[src/rtl/lif_pkg.sv]
// Shared constants and helpers for the LIF neuron bank.
// Holds the post-spike reset-mode encodings and a width-generic saturating adder.
package lif_pkg;

    localparam logic LIF_RST_ZERO = 1'b0;
    localparam logic LIF_RST_SUB  = 1'b1;

    localparam int LIF_MAX_W = 32;

    // Unsigned add clamped to 2^width-1; callers zero-extend operands to LIF_MAX_W.
    function automatic logic [LIF_MAX_W-1:0] satAdd(
        input logic [LIF_MAX_W-1:0] a,
        input logic [LIF_MAX_W-1:0] b,
        input int                   width
    );
        logic [LIF_MAX_W:0] sum;
        logic [LIF_MAX_W:0] limit;
        sum   = {1'b0, a} + {1'b0, b};
        limit = ({{LIF_MAX_W{1'b0}}, 1'b1} << width) - {{LIF_MAX_W{1'b0}}, 1'b1};
        return (sum > limit) ? limit[LIF_MAX_W-1:0] : sum[LIF_MAX_W-1:0];
    endfunction

endpackage

[src/rtl/lif_update.sv]
// Combinational leaky integrate-and-fire rule for one neuron:
// (state, refractory count, current, config) -> (next state, next count, fire).
module lif_update
    import lif_pkg::*;
#(
    parameter int W     = 8,
    parameter int REF_W = 3
) (
    input  logic [W-1:0]     s_i,
    input  logic [REF_W-1:0] r_i,
    input  logic [W-1:0]     current_i,
    input  logic [W-1:0]     threshold_i,
    input  logic [2:0]       leak_shift_i,
    input  logic [REF_W-1:0] refrac_len_i,
    input  logic             reset_mode_i,
    output logic [W-1:0]     s_o,
    output logic [REF_W-1:0] r_o,
    output logic             fire_o
);

    logic [W-1:0] leak;
    logic [W-1:0] leaked;
    logic [W-1:0] n;

    // A refractory neuron only leaks; otherwise it integrates and may fire.
    always_comb begin
        leak   = (leak_shift_i == 3'd0) ? '0 : (s_i >> leak_shift_i);
        leaked = s_i - leak;
        n      = W'(satAdd(LIF_MAX_W'(leaked), LIF_MAX_W'(current_i), W));
        s_o    = leaked;
        r_o    = r_i;
        fire_o = 1'b0;
        if (r_i != '0) begin
            r_o = r_i - REF_W'(1);
        end else if (n >= threshold_i) begin
            fire_o = 1'b1;
            s_o    = (reset_mode_i == LIF_RST_SUB) ? (n - threshold_i) : '0;
            r_o    = refrac_len_i;
        end else begin
            s_o = n;
        end
    end

endmodule

[src/rtl/lif_neuron_bank.sv]
// Time-multiplexed bank of LIF neurons sharing one lif_update datapath,
// visiting channels round-robin, one per enabled cycle.
module lif_neuron_bank
    import lif_pkg::*;
#(
    parameter int N_CH  = 4,
    parameter int W     = 8,
    parameter int REF_W = 3,
    parameter int CH_W  = $clog2(N_CH)
) (
    input  logic             clk,
    input  logic             reset_n,
    input  logic             en,
    input  logic [W-1:0]     current,
    input  logic [W-1:0]     threshold,
    input  logic [2:0]       leak_shift,
    input  logic [REF_W-1:0] refrac_len,
    input  logic             reset_mode,
    output logic [CH_W-1:0]  ch_idx,
    output logic [W-1:0]     state_out,
    output logic             spike,
    output logic [CH_W-1:0]  spike_ch,
    output logic [N_CH-1:0]  spike_vec,
    output logic             frame_done
);

    logic [W-1:0]     state_q  [N_CH];
    logic [REF_W-1:0] refrac_q [N_CH];
    logic [CH_W-1:0]  chIdx_q, chIdx_d;
    logic [W-1:0]     stateOut_q;
    logic             spike_q;
    logic [CH_W-1:0]  spikeCh_q;
    logic [N_CH-1:0]  spikeVec_q, spikeVec_d;
    logic             frameDone_q;

    logic [W-1:0]     sNext;
    logic [REF_W-1:0] rNext;
    logic             fire;
    logic             lastCh;

    lif_update #(
        .W     (W),
        .REF_W (REF_W)
    ) u_update (
        .s_i          (state_q[chIdx_q]),
        .r_i          (refrac_q[chIdx_q]),
        .current_i    (current),
        .threshold_i  (threshold),
        .leak_shift_i (leak_shift),
        .refrac_len_i (refrac_len),
        .reset_mode_i (reset_mode),
        .s_o          (sNext),
        .r_o          (rNext),
        .fire_o       (fire)
    );

    // Channel 0 opens a new frame, so its update starts from a cleared spike vector.
    always_comb begin
        lastCh     = (chIdx_q == CH_W'(N_CH - 1));
        chIdx_d    = lastCh ? '0 : (chIdx_q + CH_W'(1));
        spikeVec_d = (chIdx_q == '0) ? '0 : spikeVec_q;
        if (fire) begin
            spikeVec_d = spikeVec_d | (N_CH'(1) << chIdx_q);
        end
    end

    always_ff @(posedge clk) begin
        if (!reset_n) begin
            for (int i = 0; i < N_CH; i++) begin
                state_q[i]  <= '0;
                refrac_q[i] <= '0;
            end
            chIdx_q     <= '0;
            stateOut_q  <= '0;
            spike_q     <= 1'b0;
            spikeCh_q   <= '0;
            spikeVec_q  <= '0;
            frameDone_q <= 1'b0;
        end else if (en) begin
            state_q[chIdx_q]  <= sNext;
            refrac_q[chIdx_q] <= rNext;
            chIdx_q           <= chIdx_d;
            stateOut_q        <= sNext;
            spike_q           <= fire;
            spikeCh_q         <= chIdx_q;
            spikeVec_q        <= spikeVec_d;
            frameDone_q       <= lastCh;
        end else begin
            spike_q     <= 1'b0;
            frameDone_q <= 1'b0;
        end
    end

    assign ch_idx     = chIdx_q;
    assign state_out  = stateOut_q;
    assign spike      = spike_q;
    assign spike_ch   = spikeCh_q;
    assign spike_vec  = spikeVec_q;
    assign frame_done = frameDone_q;

endmodule

[config.mk]
export PLATFORM = asap7
export DESIGN_NAME = lif_neuron_bank
export DESIGN_NICKNAME = d
export VERILOG_FILES = /design/src/rtl/lif_pkg.sv /design/src/rtl/lif_update.sv /design/src/rtl/lif_neuron_bank.sv
export SDC_FILE = /design/constraint.sdc
export NUM_CORES = 1
export LEC_CHECK = 0
export ABC_AREA = 0
export CAP_MARGIN = 25
export CORE_ASPECT_RATIO = 0.6
export CORE_MARGIN = 1
export CORE_UTILIZATION = 64
export CORNER = WC
export DETAILED_ROUTE_END_ITERATION = 8
export DONT_BUFFER_PORTS = 1
export PLACE_DENSITY_LB_ADDON = 0.12
export SETUP_SLACK_MARGIN = 50.0
export SLEW_MARGIN = 15
export SYNTH_ARGS = -nofsm -noshare
export SYNTH_HDL_FRONTEND = slang
export SYNTH_SLANG_ARGS = --single-unit
[constraint.sdc]
# times in ps, capacitances in fF
create_clock -name clk -period 1540 [get_ports clk]
set_input_delay 77 -clock clk [delete_from_list [all_inputs] [get_ports clk]]
set_output_delay 77 -clock clk [all_outputs]
set_load 1 [all_outputs]
[asap7_excerpts/config.mk]
# From asap7/config.mk (excerpt)
# A value set with ?= is a default, which the design's own settings replace.
export DONT_USE_CELLS          = *x1p*_ASAP7* *xp*_ASAP7*
export DONT_USE_CELLS          += SDF* ICG*
export IO_PLACER_H             ?= M4
export IO_PLACER_V             ?= M5
export MIN_ROUTING_LAYER       ?= M2
export MIN_CLK_ROUTING_LAYER   ?= M4
export MAX_ROUTING_LAYER       ?= M7
[asap7_excerpts/tech.lef]
# From asap7/lef/asap7_tech_1x_201209.lef (excerpt)
LAYER M1
  TYPE ROUTING ;
  DIRECTION VERTICAL ;
  PITCH 0.036 ;
  WIDTH 0.018 ;
END M1
LAYER M2
  TYPE ROUTING ;
  DIRECTION HORIZONTAL ;
  WIDTH 0.018 ;
  PITCH 0.045 0.036 ;
END M2
LAYER M3
  TYPE ROUTING ;
  DIRECTION VERTICAL ;
  PITCH 0.036 ;
  WIDTH 0.018 ;
END M3
LAYER M4
  TYPE ROUTING ;
  DIRECTION HORIZONTAL ;
  PITCH 0.048 ;
  WIDTH 0.024 ;
END M4
LAYER M5
  TYPE ROUTING ;
  DIRECTION VERTICAL ;
  PITCH 0.048 ;
  WIDTH 0.024 ;
END M5
LAYER M6
  TYPE ROUTING ;
  DIRECTION HORIZONTAL ;
  PITCH 0.064 ;
  WIDTH 0.032 ;
END M6
LAYER M7
  TYPE ROUTING ;
  DIRECTION VERTICAL ;
  PITCH 0.064 ;
  WIDTH 0.032 ;
  TYPE ROUTING ;
  DIRECTION VERTICAL ;
END M7
# From asap7/lef/asap7sc7p5t_28_R_1x_220121a.lef (excerpt)
SITE asap7sc7p5t
  CLASS CORE ;
  SIZE 0.054 BY 0.270 ;
END asap7sc7p5t
[asap7_excerpts/setRC.tcl]
# From asap7/setRC.tcl (excerpt)
# Resistance in kohm and capacitance in fF, per um of wire. Final timing uses extracted values instead.
set_layer_rc -layer M2 -resistance 4.62311E-02 -capacitance 1.84542E-01
set_layer_rc -layer M3 -resistance 3.63251E-02 -capacitance 1.53955E-01
set_layer_rc -layer M4 -resistance 2.03083E-02 -capacitance 1.89434E-01
set_layer_rc -layer M5 -resistance 1.93005E-02 -capacitance 1.71593E-01
set_layer_rc -layer M6 -resistance 1.18619E-02 -capacitance 1.76146E-01
set_layer_rc -layer M7 -resistance 1.25311E-02 -capacitance 1.47030E-01
set_wire_rc -signal -resistance 3.23151E-02 -capacitance 1.73323E-01
set_wire_rc -clock -resistance 5.13971E-02 -capacitance 1.44549E-01
[asap7_excerpts/cells.lib]
/* Parts of the Liberty data used for synthesis and timing (excerpt, values as in the source). It
   holds, for a selection of cell families, the type with the most total area after synthesis (run
   1). Some cells of the worst setup path after synthesis (run 1) are included. Some of that path's
   arcs have their delay table, with only the index points near the path's slews and loads. Where
   several tables fit an arc's edges, the slowest sets its delay; tables that set no delay on this
   path are left out. The other tables are samples, cut to their first index points. All files have
   the units and conditions of the first. Other cells, attributes and tables are omitted. */
/* asap7/lib/NLDM/asap7sc7p5t_AO_RVT_SS_nldm_211120.lib.gz */
library (asap7sc7p5t_AO_RVT_SS_nldm_211120) {
  delay_model : table_lookup;
  capacitive_load_unit (1,ff);
  leakage_power_unit : "1pW";
  time_unit : "1ps";
  voltage_unit : "1V";
  nom_temperature : 100;
  nom_voltage : 0.63;
  operating_conditions (PVT_0P63V_100C) {
    process : 1;
    temperature : 100;
    voltage : 0.63;
  }
  lu_table_template (delay_template_7x7_x1) {
    variable_1 : input_net_transition;
    variable_2 : total_output_net_capacitance;
  }
  cell (AO21x2_ASAP7_75t_R) {
    area : 0.10206;
    pin (Y) {
      direction : output;
      function : "(A1 * A2) + (B)";
      timing () {
        related_pin : "A1";
        timing_sense : positive_unate;
        timing_type : combinational;
        cell_fall (delay_template_7x7_x1) {
          index_1 ("20, 40, 80");
          index_2 ("2.88, 5.76, 11.52");
          values ( \
            "46.3296, 55.0408, 70.2139", \
            "52.8475, 61.3008, 76.736", \
            "63.6207, 72.4629, 87.641" \
          );
        }
      }
    }
    pin (A1) {
      direction : input;
      capacitance : 0.514953;
    }
    pin (A2) {
      direction : input;
      capacitance : 0.529686;
    }
    pin (B) {
      direction : input;
      capacitance : 0.530288;
    }
  }
  cell (AO32x1_ASAP7_75t_R) {
    area : 0.11664;
    leakage_power () {
      value : 1602.66;
    }
    pin (Y) {
      direction : output;
      function : "(A1 * A2 * A3) + (B1 * B2)";
    }
    pin (A1) {
      direction : input;
      capacitance : 0.466978;
    }
    pin (A2) {
      direction : input;
      capacitance : 0.382854;
    }
    pin (A3) {
      direction : input;
      capacitance : 0.431154;
    }
    pin (B1) {
      direction : input;
      capacitance : 0.415392;
    }
    pin (B2) {
      direction : input;
      capacitance : 0.373094;
    }
  }
}
/* asap7/lib/NLDM/asap7sc7p5t_INVBUF_RVT_SS_nldm_220122.lib.gz */
library (asap7sc7p5t_INVBUF_RVT_SS_nldm_211120) {
  lu_table_template (delay_template_7x7_x1) {
    variable_1 : input_net_transition;
    variable_2 : total_output_net_capacitance;
  }
  cell (BUFx6f_ASAP7_75t_R) {
    area : 0.1458;
    pin (Y) {
      direction : output;
      function : "A";
      timing () {
        related_pin : "A";
        timing_sense : positive_unate;
        timing_type : combinational;
        cell_fall (delay_template_7x7_x1) {
          index_1 ("10, 20, 40");
          index_2 ("2.88, 5.76");
          values ( \
            "25.3251, 28.6431", \
            "28.8082, 32.1925", \
            "35.6888, 39.0962" \
          );
        }
      }
    }
    pin (A) {
      direction : input;
      capacitance : 1.11924;
    }
  }
  cell (INVx1_ASAP7_75t_R) {
    area : 0.04374;
    leakage_power () {
      value : 707.158;
    }
    pin (Y) {
      direction : output;
      function : "!A";
      timing () {
        related_pin : "A";
        timing_sense : negative_unate;
        timing_type : combinational;
        cell_rise (delay_template_7x7_x1) {
          index_1 ("40, 80, 160");
          index_2 ("0.72, 1.44");
          values ( \
            "20.1677, 26.8262", \
            "26.7299, 36.0015", \
            "35.0102, 47.861" \
          );
        }
      }
    }
    pin (A) {
      direction : input;
      capacitance : 0.578766;
    }
  }
}
/* asap7/lib/NLDM/asap7sc7p5t_OA_RVT_SS_nldm_211120.lib.gz */
library (asap7sc7p5t_OA_RVT_SS_nldm_211120) {
  lu_table_template (delay_template_7x7_x1) {
    variable_1 : input_net_transition;
    variable_2 : total_output_net_capacitance;
  }
  cell (OA211x2_ASAP7_75t_R) {
    area : 0.11664;
    leakage_power () {
      value : 2244.72;
    }
    pin (Y) {
      direction : output;
      function : "(A1 * B * C) + (A2 * B * C)";
    }
    pin (A1) {
      direction : input;
      capacitance : 0.452518;
    }
    pin (A2) {
      direction : input;
      capacitance : 0.481403;
    }
    pin (B) {
      direction : input;
      capacitance : 0.364942;
    }
    pin (C) {
      direction : input;
      capacitance : 0.375156;
    }
  }
  cell (OA21x2_ASAP7_75t_R) {
    area : 0.10206;
    pin (Y) {
      direction : output;
      function : "(A1 * B) + (A2 * B)";
      timing () {
        related_pin : "A2";
        timing_sense : positive_unate;
        timing_type : combinational;
        cell_fall (delay_template_7x7_x1) {
          index_1 ("5, 10, 20, 40");
          index_2 ("1.44, 2.88");
          values ( \
            "36.3542, 41.6425", \
            "37.5115, 42.8057", \
            "40.2472, 45.5464", \
            "46.4492, 51.7218" \
          );
        }
      }
    }
    pin (A1) {
      direction : input;
      capacitance : 0.513005;
    }
    pin (A2) {
      direction : input;
      capacitance : 0.542924;
    }
    pin (B) {
      direction : input;
      capacitance : 0.531608;
    }
  }
}
/* asap7/lib/NLDM/asap7sc7p5t_SEQ_RVT_SS_nldm_220123.lib */
library (asap7sc7p5t_SEQ_RVT_SS_nldm_220123) {
  power_lut_template (passive_power_template_7x1) {
    variable_1 : input_transition_time;
  }
  cell (DFFHQNx1_ASAP7_75t_R) {
    area : 0.2916;
    leakage_power () {
      value : 3148.24;
    }
    pin (QN) {
      direction : output;
      function : "IQN";
    }
    pin (CLK) {
      direction : input;
      capacitance : 0.446638;
      internal_power () {
        when : "(!D * !QN)";
        fall_power (passive_power_template_7x1) {
          index_1 ("5, 10, 20");
          values ( \
            "0.451302, 0.449199, 0.445102" \
          );
        }
      }
    }
    pin (D) {
      direction : input;
      capacitance : 0.524726;
    }
    ff (IQN,IQNN) {
      clocked_on : "CLK";
      next_state : "!D";
    }
  }
}
/* asap7/lib/NLDM/asap7sc7p5t_SIMPLE_RVT_SS_nldm_211120.lib.gz */
library (asap7sc7p5t_SIMPLE_RVT_SS_nldm_211120) {
  lu_table_template (delay_template_7x7_x1) {
    variable_1 : input_net_transition;
    variable_2 : total_output_net_capacitance;
  }
  power_lut_template (power_template_7x7_x1) {
    variable_1 : input_transition_time;
    variable_2 : total_output_net_capacitance;
  }
  cell (AND3x1_ASAP7_75t_R) {
    area : 0.08748;
    pin (Y) {
      direction : output;
      function : "(A * B * C)";
      timing () {
        related_pin : "B";
        timing_sense : positive_unate;
        timing_type : combinational;
        cell_fall (delay_template_7x7_x1) {
          index_1 ("20, 40");
          index_2 ("0.72, 1.44");
          values ( \
            "26.694, 30.712", \
            "32.9208, 37.0478" \
          );
        }
      }
    }
    pin (A) {
      direction : input;
      capacitance : 0.548668;
    }
    pin (B) {
      direction : input;
      capacitance : 0.511133;
    }
    pin (C) {
      direction : input;
      capacitance : 0.510343;
    }
  }
  cell (FAx1_ASAP7_75t_R) {
    area : 0.20412;
    pin (CON) {
      direction : output;
      function : "(!A * !B) + (!A * !CI) + (!B * !CI)";
    }
    pin (SN) {
      direction : output;
      function : "(A * B * !CI) + (A * !B * CI) + (!A * B * CI) + (!A * !B * !CI)";
      timing () {
        related_pin : "CI";
        timing_sense : positive_unate;
        timing_type : combinational;
        when : "(A * !B)";
        cell_rise (delay_template_7x7_x1) {
          index_1 ("40, 80, 160");
          index_2 ("1.44, 2.88");
          values ( \
            "81.4707, 121.712", \
            "93.5418, 134.235", \
            "113.104, 158.398" \
          );
        }
      }
    }
    pin (A) {
      direction : input;
      capacitance : 1.68142;
    }
    pin (B) {
      direction : input;
      capacitance : 1.83977;
    }
    pin (CI) {
      direction : input;
      capacitance : 1.3961;
    }
  }
  cell (NAND2x1_ASAP7_75t_R) {
    area : 0.08748;
    leakage_power () {
      value : 1019.9;
    }
    pin (Y) {
      direction : output;
      function : "(!A) + (!B)";
      internal_power () {
        related_pin : "B";
        rise_power (power_template_7x7_x1) {
          index_1 ("5, 10, 20");
          index_2 ("0.72, 1.44, 2.88");
          values ( \
            "0.154834, 0.159677, 0.1632", \
            "0.148475, 0.154539, 0.158739", \
            "0.143537, 0.146808, 0.152931" \
          );
        }
      }
    }
    pin (A) {
      direction : input;
      capacitance : 0.924899;
    }
    pin (B) {
      direction : input;
      capacitance : 0.924444;
    }
  }
  cell (OR3x1_ASAP7_75t_R) {
    area : 0.08748;
    pin (Y) {
      direction : output;
      function : "(A) + (B) + (C)";
      timing () {
        related_pin : "B";
        timing_sense : positive_unate;
        timing_type : combinational;
        cell_fall (delay_template_7x7_x1) {
          index_1 ("20, 40");
          index_2 ("0.72, 1.44");
          values ( \
            "45.6194, 51.1394", \
            "49.9718, 55.5064" \
          );
        }
      }
    }
    pin (A) {
      direction : input;
      capacitance : 0.549179;
    }
    pin (B) {
      direction : input;
      capacitance : 0.510903;
    }
    pin (C) {
      direction : input;
      capacitance : 0.511424;
    }
  }
}
# == Use of the excerpt's cells after synthesis (run 1) ==
# synth_cell_usage
lib_cell,n,total_area_um2
DFFHQNx1,64,18.662
NAND2x1,57,4.986
OA211x2,33,3.849
INVx1,80,3.499
AO32x1,29,3.383
AND3x1,35,3.062
OA21x2,27,2.756
OR3x1,25,2.187
FAx1,5,1.021
BUFx6f,4,0.583
AO21x2,5,0.510
other types (37),303,35.356
total,667,79.855

# == Slew, load and delay along the worst setup path after synthesis (run 1) ==
# OpenSTA, ideal clock, no wires.
# synth_path_start
path_kind,register -> register
launch_clock_arrival_ps,0.0
# synth_path_arcs
lib_cell,arc,edges,in_slew_ps,fanout,load_fF,cell_delay_ps,t_out_ps
DFFHQNx1,CLK to QN,rise to rise,0.0,1,1.12,71.3,71.3
BUFx6f,A to Y,rise to rise,34.2,9,7.99,37.1,108.4
BUFx12f,A to Y,rise to rise,25.5,10,9.07,30.5,138.9
NAND2x1,B to Y,rise to fall,18.3,2,0.89,14.0,152.9
OA211x2,C to Y,fall to fall,17.8,2,1.71,60.7,213.6
OR3x1,B to Y,fall to fall,25.9,3,1.19,50.5,264.1
AO32x1,A3 to Y,fall to fall,23.7,1,0.90,50.7,314.8
OAI22x1,B1 to Y,fall to rise,20.4,4,3.50,39.3,354.2
FAx1,CI to SN,rise to rise,69.8,2,2.35,116.2,470.3
FAx1,B to CON,rise to fall,125.3,1,0.58,50.8,521.1
INVx1,A to Y,fall to rise,54.7,1,1.39,29.7,550.8
FAx1,CI to CON,rise to fall,35.1,3,2.79,48.5,599.3
(+10 left out),-,-,-,-,-,-,-
AND3x1,B to Y,fall to fall,32.8,2,0.85,31.4,1060.5
OA211x2,C to Y,fall to fall,15.0,1,0.84,56.0,1116.4
AOI211x1,A2 to Y,fall to rise,21.4,1,1.02,26.3,1142.8
AO31x2,A1 to Y,rise to rise,38.2,2,1.88,41.3,1184.1
OAI22x1,A1 to Y,rise to fall,23.4,2,1.28,21.2,1205.3
AO21x2,A1 to Y,fall to fall,26.0,4,3.51,50.2,1255.5
BUFx6f,A to Y,fall to fall,28.1,10,5.44,34.6,1290.1
OA21x2,B to Y,fall to fall,16.7,1,0.54,26.4,1316.4
OA21x2,A2 to Y,fall to fall,13.7,1,0.53,35.2,1351.6
AO21x1,B to Y,fall to fall,13.3,1,1.12,35.9,1387.5
BUFx6f,A to Y,fall to fall,21.2,5,4.83,31.5,1419.0
OAI22x1,B2 to Y,fall to rise,15.5,1,0.52,19.4,1438.4
# synth_capture
arrival_time_ps,1438.4
required_time_ps,1509.9
path_slack_ps,71.5

==> results of run 1 <==
## worst max-delay path: cells and delay by family, from the launching register on
family                   cells  cell delay (ps)
AO/OA/AOI/OAI               17              772
AND/OR/NAND/NOR              6              240
buffers and inverters        3              144
flip-flops                   1              120
adder cells (fa/ha/maj)      2               98
XOR/XNOR                     1               50
## cells in the mapped netlist, drive strengths merged
master	count
AO22	5
AO32	30
NAND3	1
AND2	37
OAI22	22
AO221	7
AO222	1
XNOR2	16
MAJ	4
AO21	40
XOR2	4
OR2	15
OA31	6
NOR2	18
AO211	5
AO31	4
DFFHQN	64
OR5	1
AOI21	9
AOI22	3
AND4	8
AOI211	12
INV	80
OA21	27
OA211	33
OR3	25
OAI21	15
OA33	2
OA222	1
AND3	35
AOI221	4
OR4	4
OA221	1
NOR3	4
FA	5
NAND2	58
AND5	1
BUF	60
## registers in the layout, indices dropped and copies added, names as in the netlist, named ones only
| signal | cells |
|---|---|
| frame_done | 1 |
| state_out | 8 |
| ch_idx | 2 |
| state_q | 32 |
| refrac_q | 12 |
| spike_vec | 4 |
| spike | 1 |
| spike_ch | 2 |
## path summary, 6_finish.rpt
check                             startpoint  slack (ps)              to
worst max-delay path                    flop          82   state_q[0][1]
worst min-delay path                 reset_n           6  refrac_q[2][1]
worst max register to register          flop          82   state_q[0][1]
worst min register to register  state_out[2]          78    state_out[2]
## timing repair
item | CTS | global route
endpoints found under the setup margin | 54 | 53
hold buffers | 1 | 0
hold endpoints to repair | 12 | 0
setup buffers | 4 | 17
gates cloned | 2 | 3
pin swaps | 5 | 23
gates resized for setup | 6 | 10
## metrics by stage
step	util [%]	hold slack, ps	setup WS (ps)	TNS [ps]	area, sq um
detailed placement	64.4	78.3	-45.6	-981	77.4
floorplan	-	74.4	71.5	0	79.9
CTS	66.8	4.12	51.3	0	80.4
global route	68.7	1.52	46.4	0	82.6
global placement	64.4	77.5	-7.45	-35.4	77.4
finish	68.7	5.85	81.7	0	82.6
## layer usage
layer / vias to the layer above / track usage (%) / wire length [um] / part of all wire (%)
M6: 0 / 0 / 0 / 0
M4: 55 / 5.39 / 351 / 18
M3: 697 / 21.8 / 809 / 42
M5: 0 / 1.55 / 38 / 2.0
M1: 2342 / - / - / -
M7: - / 0 / 0 / 0
M2: 3463 / 33.9 / 707 / 37
## cell families (layout without fill, tap and decap cells)
| group | count (synthesis) | count (layout) | synth area share [%] |
|---|---|---|---|
| compound gates | 227 | 229 | 36.4 |
| simple gates | 207 | 207 | 23.6 |
| buf+inv | 140 | 130 | 10.7 |
| flops | 64 | 64 | 23.4 |
| xor+xnor | 20 | 20 | 4.05 |
| fa+ha+maj | 9 | 9 | 1.94 |
## cell type report
| type | instances | area (sq um) | share of cell area, % |
|---|---|---|---|
| multi-input combinational | 465 | 53.1 | 64.3 |
| sequential | 64 | 18.7 | 22.6 |
| inverter | 80 | 3.51 | 4.26 |
| timing repair buffer | 35 | 3.25 | 3.94 |
| clock buffer | 13 | 2.07 | 2.51 |
| tap | 62 | 1.81 | 2.19 |
| clock inverter | 2 | 0.175 | 0.212 |
==> flow_metrics.env, run 1 <==
export IMPL_track_usage_pct=12.8
export IMPL_antenna_left=0
export IMPL_vias=6557
export IMPL_clk_pin_slew_ps=33
export IMPL_worst_slew_margin_rel_pct=36.9
export IMPL_crit_arrival_ps=1522
export IMPL_hold_depth=2
export IMPL_synthCells=667
export IMPL_syn2layout_area_growth_pct=3.40
export IMPL_dieArea_sq_um=175
export IMPL_cap_violations=0
export IMPL_wirelength_mm=1.91
export IMPL_ys_seq_elements=64
export IMPL_n_fill_cell=613
export IMPL_finalNetCount=686
export IMPL_path_common_cell="OAI22x1"
export IMPL_clk_path_buf_depth=2
export IMPL_cts_num_sinks=64
export IMPL_core_region_area_sq_um=120
export IMPL_first_pass_iters=4
export IMPL_drive_gt1_share_pct=33.8
export IMPL_start_util_pct=66.4
export IMPL_crit_slowest_cell="DFFHQNx2"
export IMPL_die_height_um=10.7
export IMPL_clock_root_buffer="BUFx4"
export IMPL_syn_nets=698
export IMPL_cp_end_kind="flop"
export IMPL_finalNonFillerCells=721
export IMPL_ys_types=48
export IMPL_period_share_pct=94.7
export IMPL_setup_viol=0
export IMPL_wl_per_cell_um=2.64
export IMPL_grt_max_degree=42
export IMPL_synth_top_cell_by_area="DFFHQNx1"
export IMPL_drc_errors=0
export IMPL_yosys_warnings=1
export IMPL_rsz0062_at_grt="false"
export IMPL_final_min_clock_period_ps=1458
export IMPL_final_cell_mix="INVx1 (79), DFFHQNx1 (63), NAND2x1 (55), AND2x2 (36), AND3x1 (35)"
export IMPL_postSynthAreaPerCell_sq_um=0.120
export IMPL_row_count=31
export IMPL_place_hpwl_mm=1.40
export IMPL_gr_total_overflow=0
export IMPL_status="finished, final reports clean"
export IMPL_final_common_cell="INVx1"
export IMPL_finClkSkew_ps=7.02
export IMPL_synth_top_area_share_pct=23.4
export IMPL_grt_pass1_vias=5410
export IMPL_fp_dieW_um=16.4
export IMPL_critPathRequiredTime_ps=1604
export IMPL_cts_tree="done"
export IMPL_hold_viol=0
export IMPL_synth_area_top_cells="DFFHQNx1 (23%), NAND2x1 (6.2%), OA211x2 (4.8%), INVx1 (4.4%), AO32x1 (4.2%)"
export IMPL_hold_path_class="input pin to flop"
export IMPL_drt_initial_drc_count=213
export IMPL_synth_area_sq_um=79.9
export IMPL_clock_latency_ps=93
export IMPL_worst_pin_slew_ps=202
export IMPL_dp_cells=679
export IMPL_yosysSeqAreaShare_pct=23.4
export IMPL_ff2ff_path_depth=29
export IMPL_slew_viol_final=0
export IMPL_max_freq_ghz=0.686
export IMPL_numCtsBuffers=9
export IMPL_critPathKind="flop to flop"
export IMPL_start_kind="flop"
export IMPL_boundaryPins=44
export IMPL_h_tree_depth=3
export IMPL_place_congestion=0.646
export IMPL_io_buffers=0
export IMPL_antenna_cells=0
export IMPL_cp_max_fo=10
export IMPL_grt_pass1_wl_mm=2.85
export IMPL_drt_vias_per_instance=9.09
export IMPL_critPathMaxStageDelay_ps=120
Power of run 1 is not shown: default switching activity piles up to over one toggle a cycle in this logic, so the estimate is an artifact.
==> inputs of run 2 (changes only) <==
==> constraint.sdc (replaced) <==
# times in ps, capacitances in fF
create_clock -name clk -period 1540 [get_ports clk]
set_input_delay 77 -clock clk [delete_from_list [all_inputs] [get_ports clk]]
set_output_delay 77 -clock clk [all_outputs]
set_load 2 [all_outputs]
==> run 2 against run 1 <==
  * Critical path depth up 3
  * Design area rose by 0.35%
  * Routed wire length grew 0.21%
  * Maximum frequency shrank 0.25%
  * Clock-buffer cell count increased by 1
  * Worst setup slack got worse by 3.6 ps
  * First-iteration DRC count rose by 5.6%
  * Global-route usage is 0.18 points higher
  * Sequential share of layout area decreased by 0.080 points
  * Largest cell class unchanged
  * Via count up 1.7%
  * Clock skew fell by 0.76 ps
  * Die area stayed put
==> flow_metrics.env, run 2 (same netlist as run 1, synthesis figures left out) <==
export IMPL_status="finished, final reports clean"
export IMPL_wirelength_mm=1.91
export IMPL_drt_vias_per_instance=9.18
export IMPL_row_count=31
export IMPL_critPathMaxStageDelay_ps=119
export IMPL_critPathKind="flop to flop"
export IMPL_numCtsBuffers=9
export IMPL_finClkSkew_ps=6.27
export IMPL_final_cell_mix="INVx1 (80), DFFHQNx1 (63), NAND2x1 (56), AND2x2 (36), AND3x1 (35)"
export IMPL_dp_cells=679
export IMPL_fp_dieW_um=16.4
export IMPL_dr_wl_m3_um=805
export IMPL_cts_tree="done"
export IMPL_setup_viol=0
export IMPL_core_region_area_sq_um=120
export IMPL_cp_end_kind="flop"
export IMPL_antenna_cells=0
export IMPL_boundaryPins=44
export IMPL_vias=6667
export IMPL_wl_per_cell_um=2.63
export IMPL_rsz0062_at_grt="false"
export IMPL_syn2layout_area_growth_pct=3.76
export IMPL_grt_pass1_wl_mm=2.88
export IMPL_final_common_cell="INVx1"
export IMPL_io_buffers=0
export IMPL_wl_m2_um=697
export IMPL_antenna_left=0
export IMPL_clk_pin_slew_ps=33
export IMPL_hold_viol=0
export IMPL_start_kind="flop"
export IMPL_cts_num_sinks=64
export IMPL_period_share_pct=94.9
export IMPL_dieArea_sq_um=175
export IMPL_track_usage_pct=13.0
export IMPL_drc_errors=0
export IMPL_cp_max_fo=6
export IMPL_cap_violations=0
export IMPL_final_min_clock_period_ps=1462
export IMPL_first_pass_iters=4
export IMPL_worst_pin_slew_ps=207
export IMPL_drt_initial_drc_count=225
export IMPL_r2r_slack_ps=78
export IMPL_max_freq_ghz=0.684
export IMPL_grt_max_degree=42
export IMPL_hold_path_class="input pin to flop"
export IMPL_h_tree_depth=3
export IMPL_die_height_um=10.7
export IMPL_place_hpwl_mm=1.40
export IMPL_crit_arrival_ps=1549
export IMPL_grt_pass1_vias=5528
export IMPL_place_congestion=0.645
export IMPL_clock_latency_ps=91
export IMPL_worst_slew_margin_rel_pct=35.4
export IMPL_drive_gt1_share_pct=33.9
export IMPL_clock_root_buffer="BUFx4"
export IMPL_clk_path_buf_depth=2
export IMPL_gr_total_overflow=0
export IMPL_critPathRequiredTime_ps=1627
export IMPL_finalNetCount=690
export IMPL_path_common_cell="FAx1"
export IMPL_largest_reg_flops=32
export IMPL_route_m4_wl_um=346
export IMPL_crit_slowest_cell="DFFHQNx2"
export IMPL_whs_ps=5.68
export IMPL_start_util_pct=66.4
export IMPL_slew_viol_final=0
export IMPL_finalNonFillerCells=726
export IMPL_top_register="state_q"
[run 2: layer usage]
layer | share of wire [%] | track usage, %
M3 | 42 | 22.4
M2 | 36 | 33.7
M4 | 18 | 5.12
M7 | 0 | 0
M6 | 0.052 | 0
M5 | 3.1 | 2.48
[run 2: per-stage QoR]
stage | TNS, ps | area, sq um | utilization [%] | setup WS (ps)
after floorplan | 0 | 79.9 | - | 71.5
after global routing | 0 | 82.9 | 68.9 | 47.5
after detailed placement | -923 | 77.4 | 64.4 | -41.9
after CTS | 0 | 80.8 | 67.2 | 50.3
after global placement | -33.0 | 77.4 | 64.4 | -6.71
final | 0 | 82.9 | 68.9 | 78.1
[run 2: critical path, delay by kind of cell (launching register included)]
kind                     cells  cell delay (ps)
AO/OA/AOI/OAI               11              506
adder cells (fa/ha/maj)      7              342
buffers and inverters        6              216
flip-flops                   1              119
AND/OR/NAND/NOR              8              266
[run 2: what timing repair did]
| action | 4_1_cts | 5_1_grt |
|---|---|---|
| pin swaps | 7 | 13 |
| endpoints found under the setup margin | 54 | 52 |
| hold endpoints to repair | 12 | 0 |
| setup buffers | 11 | 14 |
| gates cloned | 2 | 3 |
| resized for setup | 4 | 11 |
| hold buffers | 1 | 0 |
[run 2: area by class of cell]
type	count	area, sq um
inverter	80	3.50
sequential	64	18.7
clock buffer	14	1.95
clock inverter	2	0.175
timing repair buffer	39	3.75
multi-input combinational	465	53.0
tap	62	1.81
fill	628	37.4
[run 2: path summary, 6_finish.rpt]
kind                            cells after the start    startpoint             to
worst max-delay path                               32          flop  state_q[0][7]
worst min-delay path                                2       reset_n   state_out[1]
worst max register to register                     32          flop  state_q[0][7]
worst min register to register                      1  state_out[1]   state_out[1]
Power of run 2 is left out for the same reason.
==> inputs of run 3 (changes only) <==
- RECOVER_POWER: default -> 100
==> run 3 against run 2 <==
  * Register-to-register slack got worse by 26 ps
  * Core utilization about the same
  * Critical path depth unchanged
  * Clock-buffer cell count unchanged
  * Highest routed layer unchanged
  * Non-clock buffer count unchanged
  * Maximum frequency decreased by 1.8%
  * Routed wire length about the same
  * Design area about the same
  * First-iteration DRC count unchanged
  * Clock skew unchanged
  * Cell count unchanged
==> flow_metrics.env, run 3 (same netlist as run 1, synthesis figures left out) <==
export IMPL_cp_max_fo=7
export IMPL_drc_errors=0
export IMPL_grt_use_m2_pct=33.7
export IMPL_wl_per_cell_um=2.63
export IMPL_critPathRequiredTime_ps=1612
export IMPL_grt_pass1_wl_mm=2.88
export IMPL_antenna_cells=0
export IMPL_setup_viol=0
export IMPL_max_freq_ghz=0.672
export IMPL_boundaryPins=44
export IMPL_hold_viol=0
export IMPL_crit_slowest_cell="DFFHQNx1"
export IMPL_clock_latency_ps=91
export IMPL_status="finished, final reports clean"
export IMPL_cts_num_sinks=64
export IMPL_hold_end="state_out[1]"
export IMPL_gr_total_overflow=0
export IMPL_syn2layout_area_growth_pct=3.71
export IMPL_cts_tree="done"
export IMPL_finalNetCount=690
export IMPL_m3_usage_pct=22.4
export IMPL_crit_arrival_ps=1561
export IMPL_start_kind="flop"
export IMPL_row_count=31
export IMPL_grt_max_degree=42
export IMPL_grt_busiest_layer="M2"
export IMPL_whs_ps=5.68
export IMPL_critPathTopFamily="compound AO/OA/AOI/OAI gates"
export IMPL_place_congestion=0.645
export IMPL_die_height_um=10.7
export IMPL_first_pass_iters=4
export IMPL_antenna_left=0
export IMPL_io_buffers=0
export IMPL_clk_pin_slew_ps=33
export IMPL_worst_pin_slew_ps=207
export IMPL_clock_root_buffer="BUFx4"
export IMPL_rsz0062_at_grt="false"
export IMPL_hold_start="reset_n"
export IMPL_h_tree_depth=3
export IMPL_largest_reg_flops=32
export IMPL_cp_end_kind="flop"
export IMPL_path_common_cell="FAx1"
export IMPL_dp_cells=679
export IMPL_hold_depth=2
export IMPL_finClkSkew_ps=6.27
export IMPL_final_min_clock_period_ps=1488
export IMPL_drive_gt1_share_pct=33.6
export IMPL_track_usage_pct=13.0
export IMPL_start_util_pct=66.4
export IMPL_drt_initial_drc_count=225
export IMPL_top_register="state_q"
export IMPL_ff2ff_path_depth=32
export IMPL_final_util_pct=68.9
export IMPL_drt_vias_per_instance=9.19
export IMPL_grtUsagem4_pct=5.12
export IMPL_r2r_slack_ps=52
export IMPL_vias=6671
export IMPL_finalNonFillerCells=726
export IMPL_final_cell_mix="INVx1 (80), DFFHQNx1 (64), NAND2x1 (56), AND2x2 (36), AND3x1 (35)"
export IMPL_period_share_pct=96.6
export IMPL_final_common_cell="INVx1"
export IMPL_place_hpwl_mm=1.40
export IMPL_worst_slew_margin_rel_pct=35.4
export IMPL_fp_dieW_um=16.4
export IMPL_wirelength_mm=1.91
export IMPL_grt_pass1_vias=5528
export IMPL_reg2reg_to="state_q[2][3]"
export IMPL_dieArea_sq_um=175
export IMPL_cap_violations=0
export IMPL_clk_path_buf_depth=2
export IMPL_slew_viol_final=0
export IMPL_numCtsBuffers=9
export IMPL_critPathBufInv=6
export IMPL_hold_path_class="input pin to flop"
export IMPL_critPathKind="flop to flop"
export IMPL_critPathMaxStageDelay_ps=133
export IMPL_core_region_area_sq_um=120
[run 3: cell type report]
cell class                 instances  area, sq um
timing repair buffer              39         3.73
multi-input combinational        465         53.0
clock inverter                     2        0.175
sequential                        64         18.7
fill                             630         37.4
inverter                          80         3.50
clock buffer                      14         1.95
tap                               62         1.81
[run 3: worst max path at each step]
stage / from / endpoint / slack (ps) / depth (start not counted)
4_1_cts: flop / state_q[2][5] / 50 / 31
5_1_grt: flop / state_q[2][5] / 24 / 32
3_5_place_dp: flop / state_q[1][4] / -42 / 30
3_3_place_gp: flop / state_q[0][1] / -7 / 30
6_report: flop / state_q[2][3] / 52 / 32
2_1_floorplan: flop / state_q[1][1] / 71 / 33
[run 3: timing repair]
| item | 4_1_cts | 5_1_grt |
|---|---|---|
| hold buffers | 1 | 0 |
| gates resized for setup | 4 | 11 |
| cloned | 2 | 3 |
| pin swaps | 7 | 13 |
| endpoints found under the hold margin | 12 | 0 |
| setup endpoints to repair | 54 | 52 |
| setup buffers | 11 | 14 |
[run 3: through the flow]
stage	TNS (ps)	setup slack (ps)	area, sq um
CTS	0	50.3	80.8
global route	0	24.0	82.8
floorplan	0	71.5	79.9
global placement	-33.0	-6.71	77.4
detailed placement	-923	-41.9	77.4
finish	0	51.7	82.8
[run 3: worst reg2reg max path, delay by kind of cell, from the launching register on]
kind	cells	stage delay [ps]
adder cells (fa/ha/maj)	7	344
AND/OR/NAND/NOR	8	278
AO/OA/AOI/OAI	11	480
buffers and inverters	6	235
flip-flops	1	133
[run 3: per-layer routing]
layer	up-vias	routed length, um
M7	-	0
M3	726	806
M6	0	1
M4	71	346
M1	2350	-
M2	3522	698
M5	2	59
Power of run 3 is left out for the same reason.
